<file path="src/rtl/block_read_pkg.sv">
// Shared types and helpers for the multi-destination RAM read-capture block.
//   rd_state_t  : read FSM states (IDLE, REQ, WAIT, DONE)
//   sel_width() : selector width needed for n destinations plus the discard code
//   SEL_DISCARD : selector code meaning "read the RAM but keep no copy"
package block_read_pkg;

    typedef enum logic [1:0] {
        IDLE,
        REQ,
        WAIT,
        DONE
    } rd_state_t;

    localparam int unsigned SEL_DISCARD = 0;

    function automatic int unsigned sel_width(input int unsigned n);
        return $clog2(n + 1);
    endfunction

endpackage

</file>
<file path="src/rtl/rd_edge_detect.sv">
// Rising-edge pulse generator.
//   i_clk             : clock, rising edge
//   w_rst_sel_data_rd : asynchronous active-low reset (history flop clears to 0)
//   i_level           : level input
//   o_pulse           : high while i_level is 1 and was 0 on the previous edge
module rd_edge_detect (
    input  logic i_clk,
    input  logic w_rst_sel_data_rd,
    input  logic i_level,
    output logic o_pulse
);

    logic level_q;

    always_ff @(posedge i_clk or negedge w_rst_sel_data_rd) begin
        if (!w_rst_sel_data_rd) begin
            level_q <= 1'b0;
        end else begin
            level_q <= i_level;
        end
    end

    assign o_pulse = i_level & ~level_q;

endmodule

</file>
<file path="src/rtl/block_read_data_mc.sv">
// Multi-destination RAM read-capture block.
// A rising edge on i_rd_en starts one RAM read; the returned word is written into the
// destination register picked by i_sel (0 = discard) and completion is flagged on o_done.
//   i_clk, w_rst_sel_data_rd : clock / asynchronous active-low reset
//   i_rd_en, i_sel           : request level (rising edge starts) and destination select
//   i_ram_data, i_ram_valid  : RAM response, valid is a one-cycle pulse
//   o_ram_rd_en              : one-cycle RAM read strobe per accepted request
//   o_dst_data, o_dst_upd    : destination registers and one-hot write marker
//   o_busy, o_done           : FSM not idle / one-cycle completion
//   o_err, o_drop            : bad selector or timeout / start edge while not idle
// Build option: define READ_TIMEOUT_EN to bound the WAIT state to TIMEOUT_CYC cycles.
module block_read_data_mc
    import block_read_pkg::*;
#(
    parameter int unsigned SIZE_DATA   = 8,
    parameter int unsigned NUM_DST     = 3,
    parameter int unsigned SEL_W       = sel_width(NUM_DST),
    parameter int unsigned TIMEOUT_CYC = 16
) (
    input  logic                         i_clk,
    input  logic                         w_rst_sel_data_rd,
    input  logic                         i_rd_en,
    input  logic [SEL_W-1:0]             i_sel,
    input  logic [SIZE_DATA-1:0]         i_ram_data,
    input  logic                         i_ram_valid,
    output logic                         o_ram_rd_en,
    output logic [NUM_DST*SIZE_DATA-1:0] o_dst_data,
    output logic [NUM_DST-1:0]           o_dst_upd,
    output logic                         o_busy,
    output logic                         o_done,
    output logic                         o_err,
    output logic                         o_drop
);

    rd_state_t          state_q;
    logic [SEL_W-1:0]   sel_q;
    logic               ram_rd_en_q;
    logic               done_q;
    logic               err_q;
    logic               drop_q;
    logic [NUM_DST-1:0] dst_upd_q;

    logic               start;
    logic               sel_ok;
    logic               capture;
    logic               expire;
    logic [NUM_DST-1:0] sel_onehot;

    rd_edge_detect u_rd_edge (
        .i_clk             (i_clk),
        .w_rst_sel_data_rd (w_rst_sel_data_rd),
        .i_level           (i_rd_en),
        .o_pulse           (start)
    );

    assign sel_ok = (i_sel <= SEL_W'(NUM_DST));

    // Latched selector k maps to destination k-1; the discard code maps to no bit.
    always_comb begin
        sel_onehot = '0;
        for (int j = 0; j < int'(NUM_DST); j++) begin
            if (sel_q == SEL_W'(j + 1)) begin
                sel_onehot[j] = 1'b1;
            end
        end
    end

    assign capture = (state_q == WAIT) && i_ram_valid && (sel_q != SEL_W'(SEL_DISCARD));

`ifdef READ_TIMEOUT_EN
    localparam int unsigned CNT_W = $clog2(TIMEOUT_CYC + 1);

    logic [CNT_W-1:0] wait_cnt_q;

    // Held at zero outside WAIT, so it is already clear on the edge that enters WAIT.
    always_ff @(posedge i_clk or negedge w_rst_sel_data_rd) begin
        if (!w_rst_sel_data_rd) begin
            wait_cnt_q <= '0;
        end else if (state_q == WAIT) begin
            wait_cnt_q <= wait_cnt_q + CNT_W'(1);
        end else begin
            wait_cnt_q <= '0;
        end
    end

    assign expire = (state_q == WAIT) && (wait_cnt_q == CNT_W'(TIMEOUT_CYC));
`else
    logic unused_timeout_cyc;
    assign unused_timeout_cyc = ^TIMEOUT_CYC;
    assign expire = 1'b0;
`endif

    always_ff @(posedge i_clk or negedge w_rst_sel_data_rd) begin
        if (!w_rst_sel_data_rd) begin
            state_q     <= IDLE;
            sel_q       <= '0;
            ram_rd_en_q <= 1'b0;
            done_q      <= 1'b0;
            err_q       <= 1'b0;
            drop_q      <= 1'b0;
            dst_upd_q   <= '0;
        end else begin
            ram_rd_en_q <= 1'b0;
            done_q      <= 1'b0;
            err_q       <= 1'b0;
            drop_q      <= 1'b0;
            dst_upd_q   <= '0;
            case (state_q)
                IDLE: begin
                    if (start) begin
                        if (sel_ok) begin
                            sel_q       <= i_sel;
                            ram_rd_en_q <= 1'b1;
                            state_q     <= REQ;
                        end else begin
                            err_q <= 1'b1;
                        end
                    end
                end
                // A valid seen here is too early for the RAM contract and is ignored.
                REQ: state_q <= WAIT;
                WAIT: begin
                    // Valid wins over a timeout expiring on the same edge.
                    if (i_ram_valid) begin
                        done_q    <= 1'b1;
                        dst_upd_q <= sel_onehot;
                        state_q   <= DONE;
                    end else if (expire) begin
                        done_q  <= 1'b1;
                        err_q   <= 1'b1;
                        state_q <= DONE;
                    end
                end
                DONE:    state_q <= IDLE;
                default: state_q <= IDLE;
            endcase
            // Requests are only accepted in IDLE; anything else is reported, not queued.
            if (start && (state_q != IDLE)) begin
                drop_q <= 1'b1;
            end
        end
    end

    for (genvar j = 0; j < int'(NUM_DST); j++) begin : g_dst
        logic [SIZE_DATA-1:0] dst_q;

        always_ff @(posedge i_clk or negedge w_rst_sel_data_rd) begin
            if (!w_rst_sel_data_rd) begin
                dst_q <= '0;
            end else if (capture && sel_onehot[j]) begin
                dst_q <= i_ram_data;
            end
        end

        assign o_dst_data[j*SIZE_DATA +: SIZE_DATA] = dst_q;
    end

    assign o_ram_rd_en = ram_rd_en_q;
    assign o_dst_upd   = dst_upd_q;
    assign o_busy      = (state_q != IDLE);
    assign o_done      = done_q;
    assign o_err       = err_q;
    assign o_drop      = drop_q;

endmodule

</file>
<file path="config.mk">
export PLATFORM = asap7
export DESIGN_NAME = block_read_data_mc
export DESIGN_NICKNAME = d
export VERILOG_FILES = /design/src/rtl/block_read_pkg.sv /design/src/rtl/rd_edge_detect.sv /design/src/rtl/block_read_data_mc.sv
export SDC_FILE = /design/constraint.sdc
export NUM_CORES = 1
export LEC_CHECK = 0
export BUFFER_PORTS_ARGS = -buffer_cell BUFx2_ASAP7_75t_R
export CAP_MARGIN = 20
export CORE_MARGIN = 1
export CORE_UTILIZATION = 31
export CORNER = BC
export DETAILED_ROUTE_END_ITERATION = 7
export GPL_ROUTABILITY_DRIVEN = 0
export HOLD_SLACK_MARGIN = 2.0
export PLACE_DENSITY = 0.52
export SYNTH_ARGS = -nofsm -noshare
export SYNTH_HDL_FRONTEND = slang
export SYNTH_HIERARCHICAL = 1
export SYNTH_MINIMUM_KEEP_SIZE = 0
export SYNTH_SLANG_ARGS = --single-unit
</file>
<file path="constraint.sdc">
# times in ps, capacitances in fF
create_clock -name i_clk -period 130 [get_ports i_clk]
set_input_delay 19.5 -clock i_clk [delete_from_list [all_inputs] [get_ports i_clk]]
set_output_delay 19.5 -clock i_clk [all_outputs]
set_load 1 [all_outputs]
</file>
==> metrics.txt, run 1 <==
status=finished, violations left; failing checks=setup timing; Final Cell Area=34.73 µm²; CTS clk-pin slew, worst paths=23 ps; actual slew at the worst max-slew pin=between 100 and 150 ps; area share of the largest cell type after synthesis=0.5673; period utilization=1.182; vias in the first global route=~1600; largest area contributor in the netlist=DFFASRHQNx1; CTS Sinks=35; Core ar.=around 72 µm²; I/O Buffers=44; die footprint=114.2 µm²; First-pass DRT Iterations=3; drt first-iter violations=23; async set-reset flop share out of synthesis=1.000; Commonest cells post-synth=DFFASRHQNx1, INVx1, OA21x2; multi-input logic area=between 8 and 9 µm²; Most common cell on crit path=BUFx3; Yosys cell types=22; CTS tree=built; WL/cell=approximately 1.7 µm; Startpoint Class=flop; total of warnings raised by yosys=33; P_leak=0.01689 µW; Setup violations, final=33; Yosys reg bits=35; Die Y=~11 µm; Syn Area/Cell=around 0.16 µm²; worst hold path class=in -> reg; GR Overflow Total=0; Storage cell area=roughly 13 µm²; relative slew slack=0.6479; final std cells w/o fill=324; most common cell in the netlist=DFFASRHQNx1; f_max=about 6.5 GHz; H-tree levels=2; highest-delay cell along the critical path=DFFASRHQNx1; crit path max fanout=4; total CTS buffers=5; setup ws final=-23.65 ps; Routed Antenna Nets=0; Max Cap Viol=0; Final Slew Violations=0; WL final=548 µm; dpl cells=289; critical path endpoint category=flop; fillers=393; Primary FF master, synth=DFFASRHQNx1; placed inst area=30.20 µm²; Syn Std Cell Area=23.39 µm²; antenna cells=0; worst path cell trace=BUFx6f -> BUFx3 -> BUFx3 -> AND5x2 -> OA21x2; WL M4=between 50 and 60 µm; fin crit period=153.7 ps; Root Driver=BUFx2; CTS max path bufs=2; clock latency on the worst-skew pair=38 ps; setup TNS=-513.8 ps; P per Cell Area=62660 nW/µm²; number of remaining DRC errors=0; Worst Skew=3.548 ps; sequential element share of the synthesized area=0.5673; vias per cell=between 5 and 6; row count=31; critical path's largest stage delay=45 ps; Initial Util=0.3234; RSZ-0062 raised after global routing=true; nets=approximately 280; DP HPWL=351.4 µm; chip width=10.69 µm; M3 Routed Length=254 µm; post-layout util=0.4802; Fin. Hold Viols=0; share of cells above drive strength 1=0.5344; I/O pin cnt=46; ranking of synthesized cells by area=DFFASRHQNx1, OA21x2, OR5x1; crit path DAT=179 ps; peak supply drop=11030 µV; first-pass GRT wire length=798 µm; Crit Path Category=reg -> reg; Cells after Synth=145; WP data required=155 ps; Syn-to-layout area delta=48.51%; GR Util All Layers=0.05713; Vias=1824; largest net degree at the start of global routing=36; M2 WL=roughly 220 µm
placed cells by master (no fill, tap or decap), types with 2 or more instances in the layout:
master	count
OR4x2	8
OA21x2	24
OR5x1	16
OR2x2	2
TIEHIx1	35
INVx1	30
AO21x1	2
DFFASRHQNx1	35
BUFx2	53
INVx2	2
NAND2x2	5
BUFx6f	12
BUFx3	22
AND5x2	5
NOR2x1	2
metal layers:
metal / part of all wire / global-route usage / up-vias
M7: 0 / 0 / -
M6: 0 / 0 / 0
M5: 0.046 / 0.02363 / 0
M4: 0.093 / 0.02741 / 26
M3: 0.46 / 0.09867 / 102
M2: 0.40 / 0.1336 / 998
M1: - / - / 698
flip-flops by register name, summed over array words and instances (netlist names):
signal	count
o_drop	1
state_q	2
o_ram_rd_en	1
u_rd_edge/level_q	1
o_dst_upd	3
sel_q	2
o_done	1
g_dst.dst_q	24
area by class of cell:
type                            instances  share of cell area
Sequential cell                        35              0.3820
Tap cell                               62             0.05206
Timing Repair Buffer                   83              0.2154
Tie cell                               36             0.04534
Clock buffer                            6             0.01259
Multi-Input combinational cell         69              0.2490
Inverter                               33             0.04366
power by group:
| group | internal [µW] | switching (µW) |
|---|---|---|
| sequential | 661 | 67.7 |
| clock | 61.9 | 124 |
| combinational | 708 | 553 |
per-stage QoR:
step	worst slack [ps]	total power (µW)	hold slack [ps]
6_report	-23.65	2176	3.621
5_1_grt	-29.01	2255	2.139
4_1_cts	-32.38	2001	2.634
3_5_place_dp	-12.53	1698	22.09
3_3_place_gp	-11.78	1694	22.08
2_1_floorplan	-3.991	1383	2.597
critical path, delay by kind of cell, from the launching register on:
family	cells	cell delay [ps]
and+or+nand+nor	1	32
DFF	1	45
AOI/OAI and AO/OA	1	17
buffers and inverters	3	46
worst paths after layout:
path / startpoint / to / slack [ps] / cells past startpoint
hold / removal: i_rd_en / u_rd_edge/level_q / 4 / 3
max in group asynchronous: w_rst_sel_data_rd / g_dst[0].dst_q[7] / 96 / 2
setup / recovery: state_q[0] / g_dst[1].dst_q[5] / -24 / 5
setup reg to reg: state_q[0] / g_dst[1].dst_q[5] / -24 / 5
hold reg to reg: g_dst[0].dst_q[5] / g_dst[0].dst_q[5] / 49 / 2
min in group asynchronous: w_rst_sel_data_rd / o_done / 8 / 2
logic make-up (layout without fill, tap and decap cells):
kind of cell,after synthesis,after routing,share of synthesized area
buffers and inverters,43,122,0.1085
AO/OA/AOI/OAI,26,26,0.1122
flip-flops,35,35,0.5673
other,3,36,0.005611
AND/OR/NAND/NOR,37,42,0.1995
XOR/XNOR,1,1,0.006858
timing repair:
item,in CTS,in global routing
endpoints found under the hold margin,19,1
setup buffers,5,11
pin swaps,6,8
setup endpoints to repair,29,33
gates cloned,3,4
hold buffers,5,1
resized for setup,12,22
No activity file was read; power rests on OpenSTA's default activity.
==> run 2: changes to the inputs <==
Settings changed: PLACE_DENSITY 0.52 to 0.56, REMOVE_ABC_BUFFERS set to 1.
==> metrics.txt, run 2 (synthesis results as in run 1) <==
worst path cell trace=BUFx3 -> BUFx6f -> NAND2x2 -> BUFx3; Reg power frac=0.352 (+0.017); CTS clk-pin slew, worst paths=24 ps (about the same); clock latency on the worst-skew pair=37 ps (about the same); setup TNS=-445.1 ps (+68.74 ps); Initial Util=0.3234 (unchanged); final hold slack=4.094 ps (+0.4729 ps); GR Util All Layers=0.05257 (-0.004562); Root Driver=BUFx2; Overall Power=2072 µW (-4.8%); worst hold path class=in -> reg; P_leak=0.01496 µW (-11%); failing checks=setup timing; fin crit period=153.1 ps (-0.5112 ps); WP data required=111 ps (-45 ps); Final Slew Violations=0 (unchanged); Final Cell Area=32.70 µm² (-5.8%); peak supply drop=11990 µV (+8.7%); first-pass GRT wire length=743 µm (-6.9%); commonest non-fill, non-tap cell in the layout=BUFx2; critical path endpoint category=output port; WL/cell=1.601 µm (-5.4%); Worst Skew=3.096 ps (-0.4527 ps); drt first-iter violations=32 (+39%); CTS tree=built; DP HPWL=352 µm (+0.17%); Routed Antenna Nets=0 (unchanged); cell internal pwr=1375 µW (-3.9%); f_max=6.530 GHz (+0.33%); status=finished, violations left; nets=264 (-4.7%); largest reg by FF count=g_dst.dst_q; Max Cap Viol=0 (unchanged); final std cells w/o fill=313 (-3.4%); Most common cell on crit path=BUFx3; total CTS buffers=5 (unchanged); sw frac=0.3363 (-0.006028); actual slew at the worst max-slew pin=113.2 ps (+0.4819 ps); period utilization=1.178 (-0.003932); crit path DAT=134 ps (-45 ps); WL final=501 µm (-8.6%); clock share of power=0.123 (+0.037); most frequent cells in the layout=BUFx2, DFFASRHQNx1, TIEHIx1; die footprint=114.2 µm² (unchanged); RSZ-0062 raised after global routing=true; Crit Path Category=reg -> out; Die Y=10.69 µm (unchanged); row count=31 (unchanged); chip width=10.69 µm (unchanged); Switch Pwr=696.6 µW (-6.5%); share of cells above drive strength 1=0.5020 (-0.03236); number of remaining DRC errors=0 (unchanged); relative slew slack=0.6464 (-0.001506); CTS max path bufs=2 (unchanged); Core ar.=72.32 µm² (unchanged); vias in the first global route=1592 (+2.7%); P per Cell Area=63350 nW/µm² (+1.1%); antenna cells=0 (unchanged); CTS Sinks=35 (unchanged); Vias=1770 (-3.0%); fillers=404 (+2.8%); crit path max fanout=2 (-2); Fin. Hold Viols=0 (unchanged); placed inst area=30.03 µm² (-0.53%); GR Overflow Total=0 (unchanged); highest-delay cell along the critical path=DFFASRHQNx1; Startpoint Class=flop; WP buf/inv=3 (unchanged); Reg2Reg Setup Slack=-18 ps (+5 ps); I/O pin cnt=46 (unchanged); CP delay by family, top=flip-flops; First-pass DRT Iterations=4 (+1); I/O Buffers=44 (unchanged); setup ws final=-23.14 ps (+0.5112 ps); number of flip-flops in the largest register=24 (unchanged); vias per cell=5.655 (+0.45%); largest net degree at the start of global routing=36 (unchanged); critical path's largest stage delay=46 ps (about the same); Setup violations, final=29 (-12%); combinational power share=0.525 (-0.055); H-tree levels=2 (unchanged); Syn-to-layout area delta=39.84%; dpl cells=286 (-1.0%)
-- run 2: changes by cell type in the layout (fill, tap and decap cells not counted), sizes merged --
| cell | before | now |
|---|---|---|
| BUF | 89 | 79 |
| AND5 | 5 | 4 |
-- run 2: final timing paths --
path	start	end	cells past startpoint
worst max-delay path	state_q[1]	o_busy	4
worst min-delay path	i_sel[0]	sel_q[0]	3
worst max register to register	state_q[1]	g_dst[2].dst_q[2]	6
worst min register to register	g_dst[1].dst_q[2]	g_dst[1].dst_q[2]	2
max in group asynchronous	w_rst_sel_data_rd	o_dst_upd[1]	2
min in group asynchronous	w_rst_sel_data_rd	o_drop	2
-- run 2: tightest hold or removal path, delay by kind of cell --
kind,cells,cell delay (ps)
buffers and inverters,2,22
AOI/OAI and AO/OA,1,14
-- run 2: final cells by class --
class / count / area (µm²) / share of cell area
timing repair buffer: 71 / 5.847 / 0.1788
multi-input combinational: 68 / 7.961 / 0.2434
tap: 62 / 1.808 / 0.05528
clock buffer: 8 / 0.7436 / 0.02274
inverter: 33 / 1.502 / 0.04592
sequential: 35 / 13.27 / 0.4057
tie: 36 / 1.575 / 0.04815
-- run 2: routing by layer --
| metal | global-route usage | part of all wire | wire, µm | vias up |
|---|---|---|---|---|
| M1 | - | - | - | 670 |
| M2 | 0.1138 | 0.39 | 193 | 979 |
| M3 | 0.09784 | 0.47 | 234 | 97 |
| M4 | 0.02705 | 0.10 | 50 | 24 |
| M5 | 0.02063 | 0.044 | 22 | 0 |
| M6 | 0 | 0 | 0 | 0 |
| M7 | 0 | 0 | 0 | - |
-- run 2: per-stage QoR --
stage | util | worst slack, ps
floorplan | - | -48.95
global placement | 0.4153 | -11.66
detailed placement | 0.4153 | -12.42
CTS | 0.4435 | -23.89
global route | 0.4522 | -28.80
finish | 0.4522 | -23.14
-- run 2: power groups by stage --
stage	registers (µW)	logic [µW]	clock network [µW]
after floorplan	810	495	0
after global placement	752	934	0
after detailed placement	753	937	0
after CTS	731	1050	256
after global routing	739	1140	267
final	730	1090	254
-- run 2: timing repair --
item,4_1_cts,5_1_grt
endpoints found under the hold margin,21,1
setup endpoints to repair,30,30
pin swaps,4,17
hold buffers,5,1
setup buffers,6,2
resized for setup,8,3
cloned,2,3
==> run 3: changes to the inputs <==
Settings changed: SYNTH_HIERARCHICAL 1 to unset, SYNTH_MINIMUM_KEEP_SIZE 0 to unset.
==> metrics.txt, run 3 <==
status=finished, violations left; failing checks=setup timing; Final Slew Violations=0 (unchanged); multi-input logic area=8.413 µm² (+5.7%); Commonest cells post-synth=DFFASRHQNx1, INVx1, OA21x2; Fin. Hold Viols=0 (unchanged); RSZ-0062 raised after global routing=true; WP data required=111 ps (about the same); P_leak=0.01529 µW (+2.2%); share of cells above drive strength 1=0.5119 (+0.009913); ranking of synthesized cells by area=DFFASRHQNx1, OA21x2, OR5x1; antenna cells=0 (unchanged); Worst Skew=2.152 ps (-0.9437 ps); largest reg by FF count=g_dst.dst_q; WL/cell=1.761 µm (+10%); M4 Usage GRT=0.02524 (-0.001803); Yosys cell types=21 (-4.5%); Yosys reg bits=35 (unchanged); sw frac=0.3521 (+0.01577); chip width=10.67 µm (-0.15%); First-pass DRT Iterations=3 (-1); Vias=1790 (+1.1%); vias per cell=5.701 (+0.81%); clock share of power=0.090 (-0.033); Syn Area/Cell=0.1629 µm² (+1.0%); period utilization=1.190 (+0.01171); Storage cell area=13.27 µm² (unchanged); WL final=553 µm (+10%); total of warnings raised by yosys=1 (-97%); GR Overflow Total=0 (unchanged); row count=31 (unchanged); first-pass GRT wire length=867 µm (+17%); Syn Std Cell Area=23.30 µm² (-0.37%); fin crit period=154.7 ps (+1.522 ps); combinational power share=0.556 (+0.031); Overall Power=2068 µW (-0.16%); number of flip-flops in the largest register=24 (unchanged); commonest non-fill, non-tap cell in the layout=BUFx2; Crit Path Category=reg -> out; largest area contributor in the netlist=DFFASRHQNx1; DP HPWL=356.8 µm (+1.4%); GR Util All Layers=0.06236 (+0.009793); Top Usage Layer GRT=M2; CTS Sinks=35 (unchanged); cell internal pwr=1340 µW (-2.5%); Setup violations, final=32 (+10%); total CTS buffers=5 (unchanged); f_max=6.466 GHz (-0.98%); die footprint=113.8 µm² (-0.30%); Cells after Synth=143 (-1.4%); I/O pin cnt=46 (unchanged); most frequent cells in the layout=BUFx2, DFFASRHQNx1, TIEHIx1; sequential element share of the synthesized area=0.5695 (+0.002130); Switch Pwr=728.1 µW (+4.5%); clock latency on the worst-skew pair=37 ps (about the same); number of remaining DRC errors=0 (unchanged); vias in the first global route=1716 (+7.8%); Max Cap Viol=0 (unchanged); Syn-to-layout area delta=43.24%; fillers=412 (+2.0%); Startpoint Class=flop; CTS max path bufs=2 (unchanged); I/O Buffers=44 (unchanged); drt first-iter violations=33 (+3.1%); CTS tree=built; crit path DAT=135 ps (+2 ps); Place WS=-15.65 ps (-3.231 ps); Die Y=10.67 µm (-0.15%); Initial Util=0.3222 (-0.001203); async set-reset flop share out of synthesis=1.000 (unchanged); setup ws final=-24.66 ps (-1.522 ps); Reg power frac=0.354 (+0.002); most common cell in the netlist=DFFASRHQNx1; H-tree levels=2 (unchanged); peak supply drop=10510 µV (-12%); GR Layer Usage M2=0.1357 (+0.02191); Primary FF master, synth=DFFASRHQNx1; P per Cell Area=61970 nW/µm² (-2.2%); CTS clk-pin slew, worst paths=21 ps (-3 ps); grt M3 use=0.1230 (+0.02518); Routed Antenna Nets=0 (unchanged); nets=267 (+1.1%); worst hold path class=in -> reg; Root Driver=BUFx2; area share of the largest cell type after synthesis=0.5695 (+0.002130); largest net degree at the start of global routing=36 (unchanged); crit path max fanout=2 (unchanged); Core ar.=72.32 µm² (unchanged); relative slew slack=0.6408 (-0.005609); actual slew at the worst max-slew pin=115.0 ps (+1.795 ps); critical path endpoint category=output port
[run 3: cell types whose count changed after synthesis, sizes merged]
cell,delta
AND2,-2
AND4,+1
TIEHI,-1
[run 3: per-layer routing]
layer / routed length, µm / up-vias
M1: - / 681
M2: 210 / 984
M3: 268 / 97
M4: 50 / 28
M5: 23 / 0
M6: 0 / 0
M7: 0 / -
[run 3: timing repair]
item,in CTS,in global routing
resized for setup,20,1
setup buffers,12,1
hold buffers,5,1
cloned,5,0
endpoints found under the hold margin,12,1
endpoints found under the setup margin,32,34
pin swaps,8,4
[run 3: power groups by stage]
stage	clock network, µW	logic [µW]	registers, µW
floorplan	0	495	810
global placement	0	920	752
detailed placement	0	922	754
CTS	191	1140	733
global route	202	1210	740
finish	186	1150	731
[run 3: per-stage QoR]
stage	hold WS, ps	cell area (µm²)	utilization	std cells	TNS (ps)
final	4.675	33.37	0.4615	314	-571.6
after global routing	2.246	33.37	0.4615	314	-684.8
after CTS	3.355	33.20	0.4591	312	-545.0
after detailed placement	23.03	29.77	0.4117	284	-402.2
after global placement	23.13	29.77	0.4117	284	-378.1
after floorplan	2.597	23.68	-	167	-1455
[run 3: kinds of logic after synthesis]
family          synth area share
xor+xnor                0.006884
compound gates            0.1126
other cells             0.003755
flops                     0.5695
buf+inv                   0.1120
simple gates              0.1952
[run 3: critical path, cell delays in order, from the launching register on]
cell and delay, ps:
DFFASRHQNx1 48, BUFx6f 17, BUFx6f 12, NAND2x2 8
BUFx3 13
[run 3: area by class of cell]
cell class                      instances  area share
Sequential cell                        35      0.3976
Multi-Input combinational cell         67      0.2521
Timing Repair Buffer                   75      0.1896
Tap cell                               62     0.05417
Tie cell                               36     0.04718
Inverter                               33     0.04631
Clock buffer                            6     0.01311
[run 3: path summary, 6_finish.rpt]
check / from / endpoint / slack, ps / cells after the start
min in group asynchronous: w_rst_sel_data_rd / o_dst_upd[2] / 10 / 2
setup reg to reg: state_q[1] / g_dst[2].dst_q[3] / -20 / 5
max in group asynchronous: w_rst_sel_data_rd / state_q[1] / 96 / 2
hold / removal: i_sel[1] / sel_q[1] / 5 / 3
hold reg to reg: u_rd_edge.level_q / o_drop / 40 / 1
setup / recovery: state_q[1] / o_busy / -25 / 4
